$ cat src/rtl/lut_sxx_chain_if.sv
// rtl/lut_sxx_chain_if.sv - user/config bus for the chained LUT block
interface lut_sxx_chain_if #(
  parameter int ADDR_W = 7,
  parameter int STAGES = 2
);
  logic [ADDR_W-1:0] addr;
  logic              ce;
  logic              config_en;
  logic              config_in;
  logic              config_out;
  logic              config_done;
  logic [STAGES-1:0] stage_out;
  logic              out;

  modport master (
    output addr, ce, config_en, config_in,
    input  config_out, config_done, stage_out, out
  );

  modport slave (
    input  addr, ce, config_en, config_in,
    output config_out, config_done, stage_out, out
  );
endinterface

$ cat src/rtl/lut_sxx_chain.sv
// rtl/lut_sxx_chain.sv - serially configured chain of LUT stages
// Stage k feeds its output in as the index MSB of stage k+1.
module lut_sxx_chain #(
  parameter int INPUTS   = 4,
  parameter int STAGES   = 2,
  parameter int MEM_SIZE = 2**INPUTS
) (
  input  logic            clk,
  input  logic            rst_n,
  lut_sxx_chain_if.slave  sxx
);
  localparam int ADDR_W = INPUTS + (STAGES-1)*(INPUTS-1);
  localparam int CFG_W  = STAGES*MEM_SIZE + 1;
  localparam int CNT_W  = $clog2(CFG_W+1);
  localparam logic [CNT_W-1:0] CNT_MAX = CNT_W'(CFG_W);

  logic [CFG_W-1:0]  cfg_q, cfg_d;
  logic [CNT_W-1:0]  cnt_q, cnt_d;
  logic              done_q, done_d;
  logic              out_q, out_d;
  logic [STAGES-1:0] stage_raw;

  genvar k;
  for (k = 0; k < STAGES; k++) begin : g_stage
    localparam int TBL_HI = (STAGES-k)*MEM_SIZE - 1;
    logic [MEM_SIZE-1:0] tbl;
    logic [INPUTS-1:0]   idx;
    assign tbl = cfg_q[TBL_HI -: MEM_SIZE];
    if (k == 0) begin : g_first
      assign idx = sxx.addr[ADDR_W-1 -: INPUTS];
    end else begin : g_next
      assign idx = {stage_raw[k-1], sxx.addr[ADDR_W-INPUTS-(k-1)*(INPUTS-1)-1 -: INPUTS-1]};
    end
    assign stage_raw[k] = tbl[idx];
  end

  always_comb begin
    cfg_d  = cfg_q;
    cnt_d  = cnt_q;
    out_d  = out_q;
    if (sxx.config_en) begin
      cfg_d = {sxx.config_in, cfg_q[CFG_W-1:1]};
      if (cnt_q != CNT_MAX) cnt_d = cnt_q + CNT_W'(1);
    end
    done_d = (cnt_d == CNT_MAX);
    // A shift on the same edge wins over the output register capture.
    if (sxx.ce && done_q && !sxx.config_en) out_d = stage_raw[STAGES-1];
  end

  always_ff @(posedge clk or negedge rst_n) begin
    if (!rst_n) begin
      cfg_q  <= '0;
      cnt_q  <= '0;
      done_q <= 1'b0;
      out_q  <= 1'b0;
    end else begin
      cfg_q  <= cfg_d;
      cnt_q  <= cnt_d;
      done_q <= done_d;
      out_q  <= out_d;
    end
  end

  assign sxx.config_out  = cfg_q[0];
  assign sxx.config_done = done_q;
  assign sxx.stage_out   = done_q ? stage_raw : '0;
  assign sxx.out         = !done_q ? 1'b0 :
                           (cfg_q[CFG_W-1] ? out_q : stage_raw[STAGES-1]);
endmodule

$ cat src/flat_wrapper.sv
// flat-port wrapper written by rule: the top's interface ports become plain ports
module lut_sxx_chain_flat 
#(
  parameter int INPUTS   = 4,
  parameter int STAGES   = 2,
  parameter int MEM_SIZE = 2**INPUTS
)
  (clk, rst_n, sxx_addr, sxx_ce, sxx_config_en, sxx_config_in, sxx_config_out, sxx_config_done, sxx_stage_out, sxx_out);
  lut_sxx_chain_if #(.ADDR_W(7), .STAGES(STAGES)) sxx_i ();
  input  logic clk;
  input  logic rst_n;
  input wire logic [$bits(sxx_i.addr)-1:0] sxx_addr;
  input wire logic [$bits(sxx_i.ce)-1:0] sxx_ce;
  input wire logic [$bits(sxx_i.config_en)-1:0] sxx_config_en;
  input wire logic [$bits(sxx_i.config_in)-1:0] sxx_config_in;
  output wire logic [$bits(sxx_i.config_out)-1:0] sxx_config_out;
  output wire logic [$bits(sxx_i.config_done)-1:0] sxx_config_done;
  output wire logic [$bits(sxx_i.stage_out)-1:0] sxx_stage_out;
  output wire logic [$bits(sxx_i.out)-1:0] sxx_out;
  assign sxx_i.addr = sxx_addr;
  assign sxx_i.ce = sxx_ce;
  assign sxx_i.config_en = sxx_config_en;
  assign sxx_i.config_in = sxx_config_in;
  assign sxx_config_out = sxx_i.config_out;
  assign sxx_config_done = sxx_i.config_done;
  assign sxx_stage_out = sxx_i.stage_out;
  assign sxx_out = sxx_i.out;
  lut_sxx_chain #(.INPUTS(INPUTS), .STAGES(STAGES), .MEM_SIZE(MEM_SIZE)) u_core (.clk(clk), .rst_n(rst_n), .sxx(sxx_i));
endmodule
$ cat config.mk
export PLATFORM = ihp-sg13g2
export DESIGN_NAME = lut_sxx_chain_flat
export DESIGN_NICKNAME = d
export VERILOG_FILES = /design/src/rtl/lut_sxx_chain_if.sv /design/src/rtl/lut_sxx_chain.sv /design/src/flat_wrapper.sv
export SDC_FILE = /design/constraint.sdc
export NUM_CORES = 1
export LEC_CHECK = 0
export ABC_AREA = 1
export BUFFER_PORTS_ARGS = -buffer_cell sg13g2_buf_4
export CORE_ASPECT_RATIO = 1.25
export CORE_MARGIN = 22
export CORE_UTILIZATION = 45
export CTS_CLUSTER_DIAMETER = 80
export DETAILED_ROUTE_END_ITERATION = 12
export GPL_TIMING_DRIVEN = 0
export PLACE_DENSITY = 0.67
export REMOVE_ABC_BUFFERS = 1
export SYNTH_ARGS = -nofsm -noshare
export SYNTH_HDL_FRONTEND = slang
export SYNTH_SLANG_ARGS = --single-unit
$ cat constraint.sdc
create_clock -name clk -period 0.9 [get_ports clk]
set_input_delay 0.18 -clock clk [delete_from_list [all_inputs] [get_ports clk]]
set_output_delay 0.18 -clock clk [all_outputs]
set_load 0.005 [all_outputs]
==> results of run 1 <==
==> flip-flops by register name (all words and copies together) (netlist names) <==
register,flops
u_core.out_q,1
u_core.cnt_q,6
u_core.cfg_q,33
u_core.sxx.config_done,1
==> final timing paths <==
check / start / end / slack (ps) / depth (start not counted)
min: sxx_config_in / u_core.cfg_q[32] / 110 / 3
max in group asynchronous: rst_n / u_core.cfg_q[28] / 90 / 4
min reg2reg: u_core.cfg_q[6] / u_core.cfg_q[5] / 290 / 2
max: u_core.cfg_q[26] / sxx_out / -400 / 9
max reg2reg: u_core.cfg_q[26] / u_core.out_q / -60 / 9
min in group asynchronous: rst_n / u_core.cfg_q[21] / 340 / 2
==> through the flow <==
step | instance area, µm² | hold slack [ps] | worst slack [ps]
finish | 4450 | 114 | -401
global route | 4450 | 97.1 | -499
CTS | 4310 | 105 | -373
detailed placement | 3910 | 275 | -520
global placement | 3760 | 267 | -386
floorplan | 3520 | 252 | -10.9
==> per-layer routing <==
layer   vias up  wire length (µm)  GRT usage [%]
Metal5        -                 0              0
Metal4        0               197          0.388
Metal3       33              2360           6.72
Metal2      722              3440           13.3
Metal1      932                 -              -
==> logic make-up after synthesis <==
family	share of synthesized area [%]
AOI/OAI and AO/OA	12.8
xor gates and xnor gates	1.20
buffers and inverters	8.52
DFF	55.5
muxes	1.00
and+or+nand+nor	21.0
==> power by group through the flow <==
stage	registers (mW)	clock network [mW]	logic [mW]
2_1_floorplan	3.05	0	0.395
3_5_place_dp	3.09	0	0.585
6_report	3.09	0.822	0.783
5_1_grt	3.12	0.913	0.886
4_1_cts	3.08	0.837	0.724
3_3_place_gp	3.08	0	0.555
==> cell type report <==
| cell class | count | area, µm² |
|---|---|---|
| Fill cell | 453 | 3420 |
| Sequential cell | 41 | 2030 |
| Multi-Input combinational cell | 150 | 1360 |
| Timing Repair Buffer | 66 | 657 |
| Inverter | 38 | 230 |
| Clock buffer | 9 | 131 |
| Clock inverter | 7 | 38.1 |
==> synthesized netlist by cell type <==
cell type  instances  area share [%]
nand2_2            2            0.60
o21ai_1           31             7.8
nor2_1            13             2.6
nor3_1             2            0.50
nand3_1           16             4.0
xor2_1             1            0.40
nor2b_1            2            0.50
nor2b_2            1            0.35
buf_1              7             1.4
nand2_1           54              11
inv_2              2            0.40
nor4_2             1            0.60
xnor2_1            2            0.80
dfrbpq_1          41              55
inv_1             36             5.4
a21oi_1           20             5.0
buf_8              2             1.3
mux2_1             2             1.0
nand3b_1           3             1.1
==> worst max-delay path, stage by stage, from the launching register on <==
cell and delay (ps):
dfrbpq_1 190, inv_2 30, o21ai_1 80, nand2_1 60, nand2_1 50, nand3_1 120
nand3_1 80, nand2_2 90, a21oi_2 100, buf_8 90
==> timing repair <==
| action | CTS | global route |
|---|---|---|
| pin swaps | 16 | 18 |
| endpoints found under the setup margin | 7 | 21 |
| resized for setup | 25 | 28 |
| hold buffers | 0 | 0 |
| setup buffers | 27 | 22 |
| endpoints found under the hold margin | 0 | 0 |
==> qor.yml, run 1 <==
outcome:
  status: "finished with violations"
  violations: "setup timing"
power_and_ir_drop:
  power_frac_seq_pct: 65.8
  vdd_drop_max_uv: 17800
  power_switching_mw: 0.980
  leakage_nw: 236
  power_mw: 4.70
  cellPowerDensity_mw_per_mm2: 1050
  p_clk_share_pct: 17.5
  p_sw_share_pct: 20.9
  pwr-share-comb_pct: 16.7
  internal_power_mw: 3.72
synthesis:
  synthDistinctLibCells: 19
  synth_seq_cells: 41
  synth_area_mm2: 0.00362
  syn_inst: 238
  ys_seq_area_share_pct: 55.5
  syn_area_per_cell_um2: 15.2
  ys_warn_count: 1
detailed_routing:
  wirelength_um: 6000
  drt_iter0_drc: 107
  drtAntennaViolNets: 0
  dr_total_vias: 1687
  route.detailed.drc: 0
  vias_per_cell: 5.42
  dr.pass1.iters: 4
  routedWlPerCell_um: 19.3
cells_and_area:
  fin_nets: 318
  area_growth_syn_to_layout_pct: 23.0
  final_layout_size_suffix_gt1_share_pct: 25.1
  utilization_pct: 56.5
  n_antenna_cell: 0
  final_cells: 311
  final_common_cell: "nand2_1"
  most-common-layout-cells: "47 x nand2_1, 42 x buf_1, 32 x inv_1, 31 x o21ai_1, 27 x dfrbpq_1"
floorplan:
  nWellTaps: 0
  die_w_um: 124
  io_pins: 17
  die-area_mm2: 0.0179
  die_h_um: 144
  coreArea_mm2: 0.00788
  start_util_pct: 46.0
  num_rows: 26
setup_path:
  crit_arrival_ps: 1120
  path_class: "flop to primary output"
  worstSetupStartpointType: "flop"
  end_kind: "primary output"
  cp_max_fo: 3
  worst-endpoint-required_ps: 720
grt:
  grt_pass1_vias: 1697
  track_usage_pct: 4.89
  grt_pass1_wl_um: 9790
  grt.overflow.total: 0
  grt_antenna_before_repair: 0
  grt_max_degree: 9
clock_network:
  clk_pin_slew_ps: 40
  htree_levels: 3
  cts_buffers: 9
  clkSinkCount: 41
  clk_latency_ps: 230
  cts_tree: "done"
  clk_path_buf_depth: 2
  clockRootBuffer: "buf_4"
sta:
  fin_skew_ps: 4.19
  fin_crit_sh_pct: 145
  max_slew.worst_pin.slew_ps: 227
  setup_violations: 5
  relSlewSlack_pct: 90.9
  drv_fanout: 0
  hold_viol: 0
  layout_min_cycle_time_ps: 1300
  tns_ps: -1220
  timing.fmax_mhz: 769
  maxSlewViolCount: 0
  rsz0062_at_grt: "true"
  fin_ws_ps: -401
placed_design:
  gp_congestion: 0.487
  port_buffers: 16
  dpl.cell_count: 266
  dp_hpwl_um: 4140
job:
  cap_violations: 0
hold_path:
  hold_class: "primary input to flop"
(Power assumes the default switching activity.)
==> run 2, diff against run 1 <==
--- a/config.mk
+++ b/config.mk
@@ -6,14 +6,13 @@
 export NUM_CORES = 1
 export LEC_CHECK = 0
 export ABC_AREA = 1
-export BUFFER_PORTS_ARGS = -buffer_cell sg13g2_buf_4
 export CORE_ASPECT_RATIO = 1.25
 export CORE_MARGIN = 22
 export CORE_UTILIZATION = 45
 export CTS_CLUSTER_DIAMETER = 80
 export DETAILED_ROUTE_END_ITERATION = 12
+export DONT_BUFFER_PORTS = 1
 export GPL_TIMING_DRIVEN = 0
-export PLACE_DENSITY = 0.67
 export REMOVE_ABC_BUFFERS = 1
 export SYNTH_ARGS = -nofsm -noshare
 export SYNTH_HDL_FRONTEND = slang
==> run 2 against run 1 <==
Net effect: global-route usage fell by 0.56 points; flip-flop and latch count is the same; register-to-register slack worse by 30 ps; sequential power about the same; first-iteration DRC count fell by 41%; the flow still finishes with violations (setup timing); clock skew shrank 1.2 ps; utilization shrank 7.5 points; combinational power down 28%; largest cell class unchanged; non-clock buffer count decreased by 51; final cell count is 16% lower; sequential share of layout area rose by 6.6 points; critical endpoint unchanged.
==> qor.yml, run 2 (same netlist as run 1, synthesis figures left out) <==
outcome:
  violations: "setup timing"
  status: "finished with violations"
setup_path:
  rr_endpoint: "u_core.out_q"
  rrSetupSlack_ps: -90  # -30 ps
  worst-endpoint-required_ps: 720  # about the same
  end_kind: "primary output"
  worstSetupStartpointType: "flop"
  path_class: "flop to primary output"
  critPathMaxStageDelay_ps: 190  # about the same
  crit_top_cell: "nand3_1"
  reg2reg_from: "u_core.cfg_q[21]"
  crit_path_cell_trace: "inv_1 > nand2_1 > nand3_1 > nand3_1 > nand3_1 > nand3_1 > nand2_2 > a21oi_2"
  crit_arrival_ps: 1050  # -70 ps
  cp_max_fo: 3  # unchanged
  cpMaxStageDelayCell: "dfrbpq_2"
  ff2ff_path_depth: 10  # +1
power_and_ir_drop:
  vdd_drop_max_uv: 15400  # -14%
  leakage_nw: 264  # +12%
  cellPowerDensity_mw_per_mm2: 1150  # +9.5%
cells_and_area:
  top_register: "u_core.cfg_q"
  largest_reg_flops: 33  # unchanged
  seqCellArea_mm2: 0.00202  # -0.71%
  multiInputGateArea_mm2: 0.00134  # -1.5%
  final_cell_area_mm2: 0.00386  # -13%
  area_growth_syn_to_layout_pct: 6.61
  fin_nets: 267  # -16%
  most-common-layout-cells: "51 x nand2_1, 39 x inv_1, 35 x dfrbpq_1, 31 x o21ai_1"
  final_layout_size_suffix_gt1_share_pct: 13.5  # -12 points
  final_cells: 260  # -16%
  fillers: 479  # +5.7%
  final_common_cell: "nand2_1"
  top_regs: "u_core.cfg_q: 33 flops, u_core.cnt_q: 6 flops"
  n_antenna_cell: 0  # unchanged
detailed_routing:
  dr_total_vias: 1466  # -13%
  dr.pass1.iters: 4  # unchanged
  routedWlPerCell_um: 20.6  # +6.8%
  drt_iter0_drc: 63  # -41%
  vias_per_cell: 5.64  # +3.9%
  drtAntennaViolNets: 0  # unchanged
  route.detailed.drc: 0  # unchanged
  wirelength_um: 5360  # -11%
job:
  cap_violations: 0  # unchanged
placed_design:
  gp_congestion: 0.500  # +2.8%
  postPlaceCellArea_mm2: 0.00352  # -9.8%
  dp_hpwl_um: 3440  # -17%
  dpl.cell_count: 229  # -14%
  port_buffers: 0  # -16
floorplan:
  start_util_pct: 46.0  # unchanged
  die_w_um: 124  # unchanged
  io_pins: 17  # unchanged
  die-area_mm2: 0.0179  # unchanged
  nWellTaps: 0  # unchanged
  coreArea_mm2: 0.00788  # unchanged
  num_rows: 26  # unchanged
  die_h_um: 144  # unchanged
hold_path:
  hold_end: "u_core.cfg_q[25]"
  whs_path_depth: 1  # -2
  hold_start: "sxx_config_en"
  hold_class: "primary input to flop"
sta:
  max_slew.worst_pin.slew_ps: 166  # -61.5 ps
  layout_min_cycle_time_ps: 1230  # -69.5 ps
  rsz0062_at_grt: "true"
  setup_violations: 5  # unchanged
  fin_crit_sh_pct: 137  # -7.7 points
  fin_ws_ps: -331  # +69.5 ps
  fin_skew_ps: 2.98  # -1.21 ps
  relSlewSlack_pct: 93.4  # +2.5 points
  maxSlewViolCount: 0  # unchanged
  hold_viol: 0  # unchanged
  drv_fanout: 0  # unchanged
  timing.fmax_mhz: 812  # +5.6%
clock_network:
  clk_path_buf_depth: 2  # unchanged
  clk_latency_ps: 230  # about the same
  htree_levels: 3  # unchanged
  clockRootBuffer: "buf_4"
  cts_hold_buf: 0  # unchanged
  cts_tree: "done"
  clk_pin_slew_ps: 40  # about the same
  cts_buffers: 9  # unchanged
  clkSinkCount: 41  # unchanged
grt:
  grt_max_degree: 68  # +59
  grt_antenna_before_repair: 0  # unchanged
  grt.overflow.total: 0  # unchanged
  grt_pass1_wl_um: 8590  # -12%
  grt_pass1_vias: 1461  # -14%
  track_usage_pct: 4.34  # -0.56 points
[run 2: cell types whose count changed in the layout (fill, tap and decap cells not counted), sizes merged]
cell and change:
buf -51
[run 2: worst max-delay path by stage]
stage                                 from      end  slack [ps]  depth (start not counted)
final                     u_core.cfg_q[21]  sxx_out        -330                          8
after global routing      u_core.cfg_q[16]  sxx_out        -430                          9
after CTS                 u_core.cfg_q[26]  sxx_out        -320                          9
after detailed placement       sxx_addr[5]  sxx_out        -210                          9
after global placement         sxx_addr[5]  sxx_out        -170                          9
after floorplan                sxx_addr[5]  sxx_out         -10                          9
[run 2: critical path, delay by kind of cell, from the launching register on]
| family | cells | cell delay, ps |
|---|---|---|
| buffers and inverters | 1 | 40 |
| AOI/OAI and AO/OA | 1 | 100 |
| and+or+nand+nor | 6 | 490 |
| DFF | 1 | 190 |
[run 2: what timing repair did]
item | CTS | global route
pin swaps | 8 | 15
resized for setup | 11 | 10
setup buffers | 12 | 4
endpoints found under the setup margin | 5 | 6
[run 2: per-stage QoR]
| step | worst slack, ps | hold slack [ps] | TNS [ps] | util, % | power, mW |
|---|---|---|---|---|---|
| 6_report | -331 | 26.4 | -1050 | 49.0 | 4.46 |
| 5_1_grt | -433 | 30.6 | -1580 | 49.0 | 4.64 |
| 4_1_cts | -320 | 34.8 | -1020 | 48.4 | 4.44 |
| 3_5_place_dp | -206 | 272 | -653 | 44.7 | 3.56 |
| 3_3_place_gp | -166 | 267 | -486 | 44.7 | 3.54 |
| 2_1_floorplan | -10.9 | 252 | -10.9 | - | 3.45 |
[run 2: layer usage]
metal,GRT usage [%],wire (µm)
Metal2,11.7,3190
Metal3,6.33,2150
Metal4,0,17
Metal5,0,0
[run 2: final cells by class]
type	count	share of cell area, %
clock buffer	9	3.38
timing repair buffer	15	2.87
sequential	41	52.3
multi-input combinational	150	34.8
inverter	38	5.64
clock inverter	7	0.987
[run 2: where the power goes]
group / switching [mW] / total [mW] / internal, mW
Combinational: 0.298 / 0.563 / 0.265
Sequential: 0.151 / 3.08 / 2.93
Clock: 0.424 / 0.815 / 0.390
==> run 3, diff against run 2 <==
--- a/config.mk
+++ b/config.mk
@@ -14,6 +14,7 @@
 export DONT_BUFFER_PORTS = 1
 export GPL_TIMING_DRIVEN = 0
 export REMOVE_ABC_BUFFERS = 1
+export SETUP_SLACK_MARGIN = 0.15
 export SYNTH_ARGS = -nofsm -noshare
 export SYNTH_HDL_FRONTEND = slang
 export SYNTH_SLANG_ARGS = --single-unit
==> run 3 against run 2 <==
Net effect: the run still ends with setup timing unresolved; first-iteration DRC count shrank 4.8%; count of clock-buffer cells in the layout stayed put; sequential share of layout area down 0.18 points; power is 0.51% higher; die area is the same; maximum frequency increased by 0.85%; sequential power barely moved; worst hold slack is essentially flat; clock skew about the same; final cell count is 0.38% higher; via count is 0.61% higher; critical path type unchanged.
==> qor.yml, run 3 (same netlist as run 1, synthesis figures left out) <==
grt:
  grt.overflow.total: 0  # unchanged
  grt_antenna_before_repair: 0  # unchanged
  grt_pass1_wl_um: 8590  # unchanged
  grt_pass1_vias: 1461  # unchanged
  track_usage_pct: 4.34  # unchanged
  grt_max_degree: 68  # unchanged
setup_path:
  worst-endpoint-required_ps: 720  # about the same
  worstSetupStartpointType: "flop"
  rrSetupSlack_ps: -80  # about the same
  critPathMaxStageDelay_ps: 190  # about the same
  crit_path_cell_trace: "inv_1 > nand2_1 > nand3_1 > nand3_1 > nand3_1 > nand3_1 > nand2_2 > a21oi_2"
  reg2reg_from: "u_core.cfg_q[21]"
  cp_max_fo: 3  # unchanged
  end_kind: "primary output"
  path_class: "flop to primary output"
  crit_arrival_ps: 1040  # about the same
  crit_top_cell: "nand3_1"
  ff2ff_path_depth: 10  # unchanged
  critPathTopFamily: "simple AND/OR/NAND/NOR gates"
  rr_endpoint: "u_core.out_q"
  cpMaxStageDelayCell: "dfrbpq_2"
  timing.critical_path.buf_inv: 1  # unchanged
sta:
  maxSlewViolCount: 0  # unchanged
  rsz0062_at_grt: "true"
  setup_violations: 5  # unchanged
  fin_ws_ps: -321  # +10.4 ps
  max_slew.worst_pin.slew_ps: 166  # +0.00453 ps
  relSlewSlack_pct: 93.4  # about the same
  drv_fanout: 0  # unchanged
  hold_viol: 0  # unchanged
  timing.fmax_mhz: 819  # +0.85%
  tns_ps: -1020  # +33.9 ps
  layout_min_cycle_time_ps: 1220  # -10.4 ps
  hold_ws_ps: 26.8  # +0.394 ps
  fin_crit_sh_pct: 136  # -1.2 points
  fin_skew_ps: 2.81  # -0.172 ps
floorplan:
  die-area_mm2: 0.0179  # unchanged
  coreArea_mm2: 0.00788  # unchanged
  nWellTaps: 0  # unchanged
  start_util_pct: 46.0  # unchanged
  num_rows: 26  # unchanged
  io_pins: 17  # unchanged
  die_w_um: 124  # unchanged
  die_h_um: 144  # unchanged
clock_network:
  cts_hold_buf: 0  # unchanged
  cts_tree: "done"
  clockRootBuffer: "buf_4"
  clkSinkCount: 41  # unchanged
  htree_levels: 3  # unchanged
  cts_buffers: 9  # unchanged
  clk_pin_slew_ps: 40  # about the same
  clk_latency_ps: 230  # about the same
  clk_path_buf_depth: 2  # unchanged
placed_design:
  dp_worst_setup_slack_ps: -206  # unchanged
  port_buffers: 0  # unchanged
  gp_congestion: 0.500  # unchanged
  postPlaceCellArea_mm2: 0.00352  # unchanged
  dpl.cell_count: 229  # unchanged
  dp_hpwl_um: 3440  # unchanged
power_and_ir_drop:
  vdd_drop_max_uv: 15400  # +0.39%
  cellPowerDensity_mw_per_mm2: 1150  # about the same
  power_mw: 4.48  # +0.51%
  leakage_nw: 264  # -0.10%
hold_path:
  hold_start: "sxx_config_en"
  hold_class: "primary input to flop"
  hold_end: "u_core.cfg_q[25]"
  whs_path_depth: 1  # unchanged
cells_and_area:
  final_common_cell: "nand2_1"
  final_layout_size_suffix_gt1_share_pct: 15.7  # +2.2 points
  top_regs: "u_core.cfg_q: 33 flops, u_core.cnt_q: 6 flops"
  final_cell_area_mm2: 0.00388  # +0.61%
  final_cells: 261  # +0.38%
  top_register: "u_core.cfg_q"
  utilization_pct: 49.3  # +0.30 points
  most-common-layout-cells: "51 x nand2_1, 39 x inv_1, 32 x dfrbpq_1, 31 x o21ai_1"
  largest_reg_flops: 33  # unchanged
  n_antenna_cell: 0  # unchanged
  area_growth_syn_to_layout_pct: 7.26
  fin_nets: 268  # +0.37%
detailed_routing:
  wl_metal2_um: 3160  # -1.0%
  dr_total_vias: 1475  # +0.61%
  route.detailed.drc: 0  # unchanged
  routedWlPerCell_um: 20.4  # -0.87%
  vias_per_cell: 5.65  # +0.23%
  dr_wl_metal4_um: 36  # +110%
  drtAntennaViolNets: 0  # unchanged
  drt_iter0_drc: 60  # -4.8%
  wirelength_um: 5330  # -0.49%
  dr.pass1.iters: 4  # unchanged
  dr_wl_metal3_um: 2140  # -0.60%
job:
  cap_violations: 0  # unchanged
outcome:
  violations: "setup timing"
  status: "finished with violations"
==> run 3: layer usage <==
layer,vias to the layer above,part of all wire (%),track usage (%)
Metal3,11,40,6.33
Metal1,829,-,-
Metal5,-,0,0
Metal4,0,0.68,0
Metal2,635,59,11.7
==> run 3: worst max path at each step <==
stage	slack [ps]	to	from	cells past startpoint
global placement	-170	sxx_out	sxx_addr[5]	9
finish	-320	sxx_out	u_core.cfg_q[21]	8
detailed placement	-210	sxx_out	sxx_addr[5]	9
floorplan	-10	sxx_out	sxx_addr[5]	9
global route	-430	sxx_out	u_core.cfg_q[16]	9
CTS	-320	sxx_out	u_core.cfg_q[26]	9
==> run 3: power breakdown <==
| part | switching, mW | internal (mW) |
|---|---|---|
| sequential | 0.153 | 2.94 |
| combinational | 0.298 | 0.271 |
| clock | 0.426 | 0.390 |
==> run 3: worst register-to-register path, stage by stage (launching register included) <==
cell      delay (ps)
dfrbpq_2         190
inv_1             40
nand2_1           40
nand3_1           80
nand3_1           50
nand3_1          140
nand2_1           90
nand2_2           50
nand2_2           50
buf_1             90
a21oi_2           50
==> run 3: what timing repair did <==
item / 4_1_cts / 5_1_grt
gates resized for setup: 14 / 12
setup endpoints to repair: 7 / 9
pin swaps: 8 / 14
endpoints found under the hold margin: 0 / 0
setup buffers: 12 / 4
==> run 3: layout make-up <==
type | instances | area, µm²
timing repair buffer | 16 | 122
sequential | 41 | 2020
fill | 474 | 3990
clock inverter | 7 | 38.1
inverter | 38 | 218
multi-input combinational | 150 | 1350
clock buffer | 9 | 131
